$ cat config.mk
export PLATFORM = ihp-sg13g2
export DESIGN_NAME = burst_line_master
export DESIGN_NICKNAME = d
export VERILOG_FILES = /design/src/rtl/burst_line_pkg.sv /design/src/rtl/burst_line_master.sv
export SDC_FILE = /design/constraint.sdc
export NUM_CORES = 1
export LEC_CHECK = 0
export BUFFER_PORTS_ARGS = -buffer_cell sg13g2_buf_2
export CAP_MARGIN = 20
export CORE_MARGIN = 35
export CORE_UTILIZATION = 25
export DETAILED_ROUTE_END_ITERATION = 16
export GPL_TIMING_DRIVEN = 0
export SYNTH_ARGS = -nofsm -noshare
export SYNTH_HDL_FRONTEND = slang
export SYNTH_SLANG_ARGS = --single-unit
$ cat constraint.sdc
create_clock -name clk -period 3.4 [get_ports clk]
set_clock_uncertainty 0.1 [all_clocks]
set_input_delay 0.68 -clock clk [delete_from_list [all_inputs] [get_ports clk]]
set_output_delay 0.68 -clock clk [all_outputs]
set_load 0.02 [all_outputs]
$ cat src/rtl/burst_line_pkg.sv
// Shared types and command encodings for the burst-RAM line master and its RAM model.
// Latency: none (declarations only).
// Backpressure: not applicable.
package burst_line_pkg;

    typedef enum logic [2:0] {
        ST_WAIT_CALIB,
        ST_IDLE,
        ST_WRITE_BURST,
        ST_READ_WAIT,
        ST_READ_BURST,
        ST_SETTLE
    } state_e;

    localparam logic CMD_READ  = 1'b0;
    localparam logic CMD_WRITE = 1'b1;

endpackage

$ cat src/rtl/burst_line_master.sv
// Turns one cache-line read/write request into a burst command plus BurstDataCount beats.
// Latency: cmd one cycle after accept; write resp at cmd+BurstDataCount, read resp one cycle after last beat.
// Backpressure: req_ready only in Idle with RAM calibrated and not busy; one request in flight.
module burst_line_master
    import burst_line_pkg::*;
#(
    parameter int DataBitWidth    = 64,
    parameter int AddressBitWidth = 4,
    parameter int BurstDataCount  = 4,
    parameter int TimeoutCycles   = 255,
    localparam int LineBits       = DataBitWidth * BurstDataCount,
    localparam int LineAddrBits   = AddressBitWidth - $clog2(BurstDataCount)
) (
    input  logic                        clk,
    input  logic                        rst_n,
    input  logic                        req_valid,
    output logic                        req_ready,
    input  logic                        req_write,
    input  logic [LineAddrBits-1:0]     req_addr,
    input  logic [LineBits-1:0]         req_wr_line,
    output logic                        resp_valid,
    output logic                        resp_write,
    output logic                        resp_error,
    output logic [LineBits-1:0]         resp_rd_line,
    output logic                        br_cmd,
    output logic                        br_cmd_en,
    output logic [AddressBitWidth-1:0]  br_addr,
    output logic [DataBitWidth-1:0]     br_wr_data,
    output logic [DataBitWidth/8-1:0]   br_data_mask,
    input  logic [DataBitWidth-1:0]     br_rd_data,
    input  logic                        br_rd_data_valid,
    input  logic                        br_init_calib,
    input  logic                        br_busy
);

    localparam int BeatBits = $clog2(BurstDataCount);
    localparam int TmoBits  = $clog2(TimeoutCycles + 1);
    localparam logic [BeatBits-1:0] BeatLast = BeatBits'(BurstDataCount - 1);
    localparam logic [TmoBits-1:0]  TmoLimit = TmoBits'(TimeoutCycles);

    state_e                 state;
    state_e                 state_nxt;
    logic                   accept;
    logic                   wr_advance;
    logic                   rd_capture;
    logic                   tmo_run;
    logic                   timeout_hit;
    logic [BeatBits-1:0]    beat_cnt;
    logic [TmoBits-1:0]     tmo_cnt;
    logic [LineBits-1:0]    wr_shift;

    // Every byte of every beat is always written.
    assign br_data_mask = '0;

    // Settle is the single response cycle.
    assign resp_valid = (state == ST_SETTLE);

    // State register; reset aborts any burst in progress.
    always_ff @(posedge clk or negedge rst_n) begin
        if (!rst_n) begin
            state <= ST_WAIT_CALIB;
        end else begin
            state <= state_nxt;
        end
    end

    // Next-state decode plus the per-cycle strobes that steer the datapath.
    always_comb begin
        state_nxt   = state;
        req_ready   = 1'b0;
        accept      = 1'b0;
        wr_advance  = 1'b0;
        rd_capture  = 1'b0;
        tmo_run     = 1'b0;
        timeout_hit = 1'b0;
        case (state)
            ST_WAIT_CALIB: begin
                if (br_init_calib) begin
                    state_nxt = ST_IDLE;
                end
            end
            ST_IDLE: begin
                if (br_init_calib && !br_busy) begin
                    req_ready = 1'b1;
                    if (req_valid) begin
                        accept    = 1'b1;
                        state_nxt = req_write ? ST_WRITE_BURST : ST_READ_WAIT;
                    end
                end
            end
            ST_WRITE_BURST: begin
                // One beat per cycle; the cmd cycle already carries beat 0.
                if (beat_cnt == BeatLast) begin
                    state_nxt = ST_SETTLE;
                end else begin
                    wr_advance = 1'b1;
                end
            end
            ST_READ_WAIT: begin
                // A beat arriving on the limit cycle still counts as in time.
                if (br_rd_data_valid) begin
                    rd_capture = 1'b1;
                    state_nxt  = ST_READ_BURST;
                end else if (tmo_cnt == TmoLimit) begin
                    timeout_hit = 1'b1;
                    state_nxt   = ST_SETTLE;
                end else begin
                    tmo_run = 1'b1;
                end
            end
            ST_READ_BURST: begin
                // Beats are counted, so gaps in rd_data_valid are harmless.
                if (br_rd_data_valid) begin
                    rd_capture = 1'b1;
                    if (beat_cnt == BeatLast) begin
                        state_nxt = ST_SETTLE;
                    end
                end
            end
            ST_SETTLE: begin
                // Gives the RAM's registered busy time to reflect the finished burst.
                state_nxt = ST_IDLE;
            end
            default: begin
                state_nxt = ST_WAIT_CALIB;
            end
        endcase
    end

    // Command strobe and command fields, presented the cycle after accept.
    always_ff @(posedge clk or negedge rst_n) begin
        if (!rst_n) begin
            br_cmd_en <= 1'b0;
            br_cmd    <= CMD_READ;
            br_addr   <= '0;
        end else begin
            br_cmd_en <= accept;
            if (accept) begin
                br_cmd  <= req_write ? CMD_WRITE : CMD_READ;
                br_addr <= {req_addr, {BeatBits{1'b0}}};
            end
        end
    end

    // Write line disassembly: word 0 goes out with the cmd, the rest shift down one per cycle.
    always_ff @(posedge clk or negedge rst_n) begin
        if (!rst_n) begin
            br_wr_data <= '0;
            wr_shift   <= '0;
        end else if (accept) begin
            br_wr_data <= req_wr_line[DataBitWidth-1:0];
            wr_shift   <= req_wr_line >> DataBitWidth;
        end else if (wr_advance) begin
            br_wr_data <= wr_shift[DataBitWidth-1:0];
            wr_shift   <= wr_shift >> DataBitWidth;
        end
    end

    // Beat counter shared by write beats and captured read beats.
    always_ff @(posedge clk or negedge rst_n) begin
        if (!rst_n) begin
            beat_cnt <= '0;
        end else if (accept) begin
            beat_cnt <= '0;
        end else if (wr_advance || rd_capture) begin
            beat_cnt <= beat_cnt + 1'b1;
        end
    end

    // First-beat timeout counter; counts cycles spent in ReadWait from the cmd cycle.
    always_ff @(posedge clk or negedge rst_n) begin
        if (!rst_n) begin
            tmo_cnt <= '0;
        end else if (accept) begin
            tmo_cnt <= '0;
        end else if (tmo_run) begin
            tmo_cnt <= tmo_cnt + 1'b1;
        end
    end

    // Read line assembly: beats shift in from the top so beat 0 lands in word 0.
    always_ff @(posedge clk or negedge rst_n) begin
        if (!rst_n) begin
            resp_rd_line <= '0;
        end else if (rd_capture) begin
            resp_rd_line <= {br_rd_data, resp_rd_line[LineBits-1:DataBitWidth]};
        end
    end

    // Response qualifiers, latched at accept and flagged on timeout.
    always_ff @(posedge clk or negedge rst_n) begin
        if (!rst_n) begin
            resp_write <= 1'b0;
            resp_error <= 1'b0;
        end else if (accept) begin
            resp_write <= req_write;
            resp_error <= 1'b0;
        end else if (timeout_hit) begin
            resp_error <= 1'b1;
        end
    end

endmodule

==> results of run 1 <==
worst max path at each step:
| stage | slack (ps) | depth (start not counted) | start | end |
|---|---|---|---|---|
| 6_report | 1070 | 10 | br_busy | wr_shift[159]$_DFFE_PN0P_ |
| 5_1_grt | 770 | 11 | state[0]$_DFFE_PN0P_ | wr_shift[174]$_DFFE_PN0P_ |
| 4_1_cts | 860 | 11 | state[0]$_DFFE_PN0P_ | wr_shift[159]$_DFFE_PN0P_ |
| 3_5_place_dp | 510 | 10 | br_busy | wr_shift[159]$_DFFE_PN0P_ |
| 3_3_place_gp | -4630 | 1 | rst_n | resp_rd_line[220]$_DFFE_PN0P_ |
| 2_1_floorplan | 1660 | 2 | br_busy | req_ready |
per-layer routing:
layer | share of wire [%] | vias to the layer above
Metal1 | - | 7859
Metal2 | 48 | 6894
Metal3 | 51 | 107
Metal4 | 0.65 | 2
Metal5 | 0.072 | -
final cells by class:
type / count / area [µm²]
tie cells: 10 / 72.6
inverters: 73 / 403
fillers: 10500 / 114000
flip-flops and latches: 530 / 26000
repair buffers: 838 / 7270
plain buffers: 122 / 2860
clock buffers: 98 / 4450
multi-input cells: 845 / 13600
power groups by stage:
stage	Sequential, µW	Clock (µW)	Combinational [µW]
final	13500	6220	7010
after global routing	13700	6530	7530
after CTS	13500	6290	7110
after detailed placement	13500	0	7090
after global placement	13700	0	6880
after floorplan	14100	0	3560
worst reg2reg max path, stage delays in order, from the launching register on:
cell	delay [ps]
dfrbpq_1	180
buf_8	80
buf_1	130
nand3b_1	90
or3_1	120
buf_8	90
buf_1	310
buf_8	180
buf_1	360
buf_4	230
buf_1	240
o21ai_1	110
synth_stat cells (3+ instances only):
master / count
nand3_1: 66
a21o_1: 3
nand2b_1: 3
buf_16: 26
buf_4: 16
o21ai_1: 70
buf_2: 13
buf_1: 15
dfrbpq_1: 530
buf_8: 52
mux2_1: 648
nand4_1: 4
nand2_1: 7
a221oi_1: 4
inv_1: 72
nand3b_1: 3
a21oi_1: 3
and2_1: 5
nor2_1: 11
kinds of logic (layout without fill, tap and decap cells):
kind of cell,after synthesis,after routing,synth area share (%)
xor gates and xnor gates,1,1,0.0339
muxes,649,649,27.5
other,1,10,0.0169
AOI/OAI and AO/OA,83,83,1.85
buffers and inverters,195,1131,7.62
DFF,530,530,60.6
and+or+nand+nor,112,112,2.42
state kept, by name, indices dropped and copies added, names as in the netlist:
signal	cells
wr_shift	192
beat_cnt	2
br_wr_data	64
br_addr	2
resp_error	1
resp_write	1
state	3
br_cmd_en	1
tmo_cnt	8
resp_rd_line	256
stage by stage:
step | utilization, % | total power (µW) | hold slack, ps | std cells | area (µm²)
3_5_place_dp | 29.7 | 20600 | 176 | 2418 | 50200
5_1_grt | 32.4 | 27800 | 186 | 2516 | 54600
6_report | 32.4 | 26700 | 184 | 2516 | 54600
3_3_place_gp | 28.9 | 20600 | 175 | 2235 | 48900
2_1_floorplan | - | 17600 | 166 | 1580 | 42900
4_1_cts | 32.4 | 26900 | 186 | 2516 | 54600
==> metrics, run 1 <==
Hold Crit Start=resp_error$_DFFE_PN0P_; Hold Fails Final Rpt=0; Psw=6370 µW; failing checks=max-fanout violations; Net Sw Frac=23.9%; outcome=finished, violations left; Pleak=7.63 µW; Area Overhead vs Synth=27.5%; slew margin rel.=79.5%; RSZ-0062 raised after global routing=no; CTS Buf Count=84; Yosys top cell area share=60.6%; Detailed Place HPWL=106000 µm; largest stage delay on the critical path=350 ps; die area=234000 µm²; slowest CP cell=buf_1; most frequent CP cell=buf_1; Clock Pin Slew Worst Setup and Hold Paths=20 ps; hold-critical path endpoint=resp_error$_DFFE_PN0P_; Syn Area/Cell=27.3 µm²; first-pass GRT wire length=168000 µm; post-route antenna net violation count=0; Die W=484 µm; site row count=108; FF-to-FF End=wr_shift[159]$_DFFE_PN0P_; CTS tree=built; most common cell after layout, fill and taps aside=buf_2; GRT overflow=0; CTS Root Cell=buf_16; maximum vdd drop=7.21 mV; leading area contributor after synthesis=dfrbpq_1; wire per inst=49.9 µm; Critical Path End Type=flop; critical path class=input port to flop; synthesized cell area=42900 µm²; Clock Path Buffers=3; Syn. warnings=1; CP top delay family=buffers and inverters; max-fanout violation count=1; Core ar.=169000 µm²; drt first pass iters=4; # clock sinks=530; Startpoint Class=input port; fmax=0.429 GHz; gr usage total=6.77%; antenna diode count=0; Metal3 WL=64200 µm; Cell variety after synth=34; clock power share=23.3%; vias=14900; Metal3 Usage GRT=12.6%; DRT Metal2 WL=60500 µm; number of buffers and inverters on the critical path=7; drt total wl=126000 µm; Reg2Reg Depth=11; Metal4 Use GR=0.0157%; fin crit period=2330 ps; initial antenna violation count=0; largest net degree at the start of global routing=17; wire length on Metal4=822 µm; Synth area leaders=dfrbpq_1 61%, mux2_1 27%, buf_8 2.9%, buf_16 2.8%, o21ai_1 1.5%; post-CTS sizing=0; Via density=5.91; final worst-path cycle share=68.6%; Cell Chain, Critical Path=buf_2, nand3b_1, or3_1, buf_8, buf_1, buf_8, buf_1, buf_4, buf_1, o21ai_1; layout cell share with drive strength beyond 1=34.5%; fin nets=2833; busiest grt layer=Metal2; Port Buf Inserts=655; Post-CTS Setup Bufs=0; combinational power share=26.3%; vias in the first global route=16600; tapcells inserted=0; worst skew pair latency=360 ps; Post-route DRC=0; initial drt markers=550; Reg2Reg Setup Slack=1080 ps; # setup viols final=0; crit path DAT=2460 ps; FF-to-FF Start=state[0]$_DFFE_PN0P_; Worst EP required=3520 ps; worst-path fanout max=8; most frequent cells in the layout=668 x buf_2, 648 x mux2_1, 530 x dfrbpq_1; sequential fraction of the synthesis area=60.6%; max_cap viols=0; Sequential Power Share=50.4%; Max Transition Viols Final=0; Internal Power=20300 µW; I/O pins=667; DP Worst Slack=509 ps; Post-CTS Hold Buffers=0; synthesis-stage register bit count=530; Post-synth top flop=dfrbpq_1; class of the worst hold path=flop to flop; Final WS setup=1070 ps; Starting Density=25.4%; Fin Setup TNS=0 ps; placer congestion estimate=0.635; Power per Cell Area=488 nW/µm²; H-tree level count=4; Hold Path Depth=2; Worst-Margin Slew=514 ps; Syn Inst Count=1571; die extent in y=484 µm; Metal2 Use GR=14.6%
Note: power is estimated with default switching activity, not from simulation.
==> inputs of run 2 (changes only) <==
clock period = 2.4 ns   (was 3.4 ns; I/O delays follow)
==> metrics, run 2 (synthesis gave the netlist of run 1 again) <==
worst-path fanout max=8 (unchanged); Max Transition Viols Final=0 (unchanged); outcome=finished, violations left (unchanged); Die W=484 µm (unchanged); Via density=5.91 (unchanged); CTS tree=built (unchanged); placer congestion estimate=0.635 (unchanged); slew margin rel.=79.5% (unchanged); Sequential Power Share=50.4% (about the same); Net Sw Frac=23.9% (about the same); die extent in y=484 µm (unchanged); fin nets=2833 (unchanged); fmax=0.466 GHz; worst hold slack=184 ps (unchanged); Critical Path End Type=flop (unchanged); # clock sinks=530 (unchanged); drt total wl=126000 µm (about the same); first-pass GRT wire length=168000 µm (unchanged); die area=234000 µm² (unchanged); initial antenna violation count=0 (unchanged); Psw=9030 µW (was 6370 µW); CTS Root Cell=buf_16 (unchanged); crit path DAT=2260 ps (was 2460 ps); final worst-path cycle share=89.4%; Clock Path Buffers=3 (unchanged); Final WS setup=254 ps (was 1070 ps); Hold Fails Final Rpt=0 (unchanged); top flop regs=resp_rd_line (256), wr_shift (192), br_wr_data (64) (unchanged); Internal Power=28800 µW (was 20300 µW); vias in the first global route=16600 (unchanged); site row count=108 (unchanged); Biggest register=resp_rd_line (unchanged); Area Overhead vs Synth=27.5% (about the same); gr usage total=6.77% (unchanged); largest net degree at the start of global routing=17 (unchanged); fin crit period=2150 ps; Post-CTS Hold Buffers=0 (unchanged); Pleak=7.63 µW (about the same); max FFs per register=256 (unchanged); clock power share=23.3% (about the same); Core ar.=169000 µm² (unchanged); Reg2Reg Setup Slack=250 ps (was 1080 ps); Starting Density=25.4% (unchanged); initial drt markers=550 (unchanged); Worst-Margin Slew=514 ps (unchanged); DP Worst Slack=-291 ps (was 509 ps); fin util=32.4% (about the same); worst skew pair latency=360 ps (about the same); H-tree level count=4 (unchanged); Clock Pin Slew Worst Setup and Hold Paths=20 ps (about the same); GRT overflow=0 (unchanged); I/O pins=667 (unchanged); CTS Buf Count=84 (unchanged); most frequent cells in the layout=669 x buf_2, 648 x mux2_1, 530 x dfrbpq_1 (was 668 x buf_2, 648 x mux2_1, 530 x dfrbpq_1); maximum vdd drop=10.2 mV (was 7.21 mV); critical path class=flop to flop (was input port to flop); RSZ-0062 raised after global routing=no (unchanged); Port Buf Inserts=655 (unchanged); post-route antenna net violation count=0 (unchanged); most common cell after layout, fill and taps aside=buf_2 (unchanged); Worst EP required=2510 ps (was 3520 ps); combinational power share=26.3% (about the same); layout cell share with drive strength beyond 1=34.5% (about the same); failing checks=max-fanout violations (unchanged); max-fanout violation count=1 (unchanged); Post-CTS Setup Bufs=0 (unchanged); tapcells inserted=0 (unchanged); max_cap viols=0 (unchanged); Detailed Place HPWL=106000 µm (unchanged); Post-route DRC=0 (unchanged); class of the worst hold path=flop to flop (unchanged); wire per inst=49.9 µm (about the same); # setup viols final=0 (unchanged); Startpoint Class=flop (was input port); antenna diode count=0 (unchanged); drt first pass iters=4 (unchanged); Power per Cell Area=692 nW/µm² (was 488 nW/µm²); vias=14900 (unchanged)
==> run 2: worst max-delay path, cell delays in order, from the launching register on <==
cell and delay (ps):
dfrbpq_1 180, buf_8 80, buf_1 140, nand3b_1 130, or3_1 180, buf_8 100, buf_1 260, buf_8 170
buf_2 190, buf_4 140, buf_1 190, o21ai_1 150
==> run 2: area by class of cell <==
type,count,area [µm²]
tie,10,72.6
inverter,73,403
multi-input combinational,845,13600
clock buffer,98,4450
sequential,530,26000
buffer,122,2860
timing repair buffer,838,7270
fill,10500,114000
==> run 2: power groups by stage <==
stage	logic, µW	clock network, µW	registers, µW
6_report	9930	8810	19100
5_1_grt	10700	9250	19400
4_1_cts	10100	8910	19100
3_5_place_dp	10100	0	19200
3_3_place_gp	9740	0	19400
2_1_floorplan	5050	0	20000
==> run 2: worst paths after layout <==
path	cells after the start	from	end
worst max-delay path	11	state[0]$_DFFE_PN0P_	wr_shift[159]$_DFFE_PN0P_
min in group asynchronous	3	rst_n	tmo_cnt[0]$_DFFE_PN0P_
worst min-delay path	2	resp_error$_DFFE_PN0P_	resp_error$_DFFE_PN0P_
max in group asynchronous	7	rst_n	br_wr_data[23]$_DFFE_PN0P_
worst min register to register	2	resp_error$_DFFE_PN0P_	resp_error$_DFFE_PN0P_
worst max register to register	11	state[0]$_DFFE_PN0P_	wr_shift[159]$_DFFE_PN0P_
==> run 2: per-stage QoR <==
stage	power (µW)	cell area (µm²)	std cells	TNS [ps]
final	37800	54600	2516	0
after global routing	39300	54600	2516	0
after CTS	38100	54600	2516	0
after detailed placement	29200	50200	2418	-8940
after global placement	29200	48900	2235	-2615070
after floorplan	25000	42900	1580	0
==> run 2: routing by layer <==
metal	wire [µm]	global-route usage (%)	up-vias
Metal5	91	0	-
Metal4	822	0.0157	2
Metal3	64200	12.6	107
Metal2	60500	14.6	6894
Metal1	-	-	7859
==> run 2: what timing repair did <==
action,4_1_cts,5_1_grt
setup endpoints to repair,33,0
endpoints found under the hold margin,0,0
resized for setup,1,0
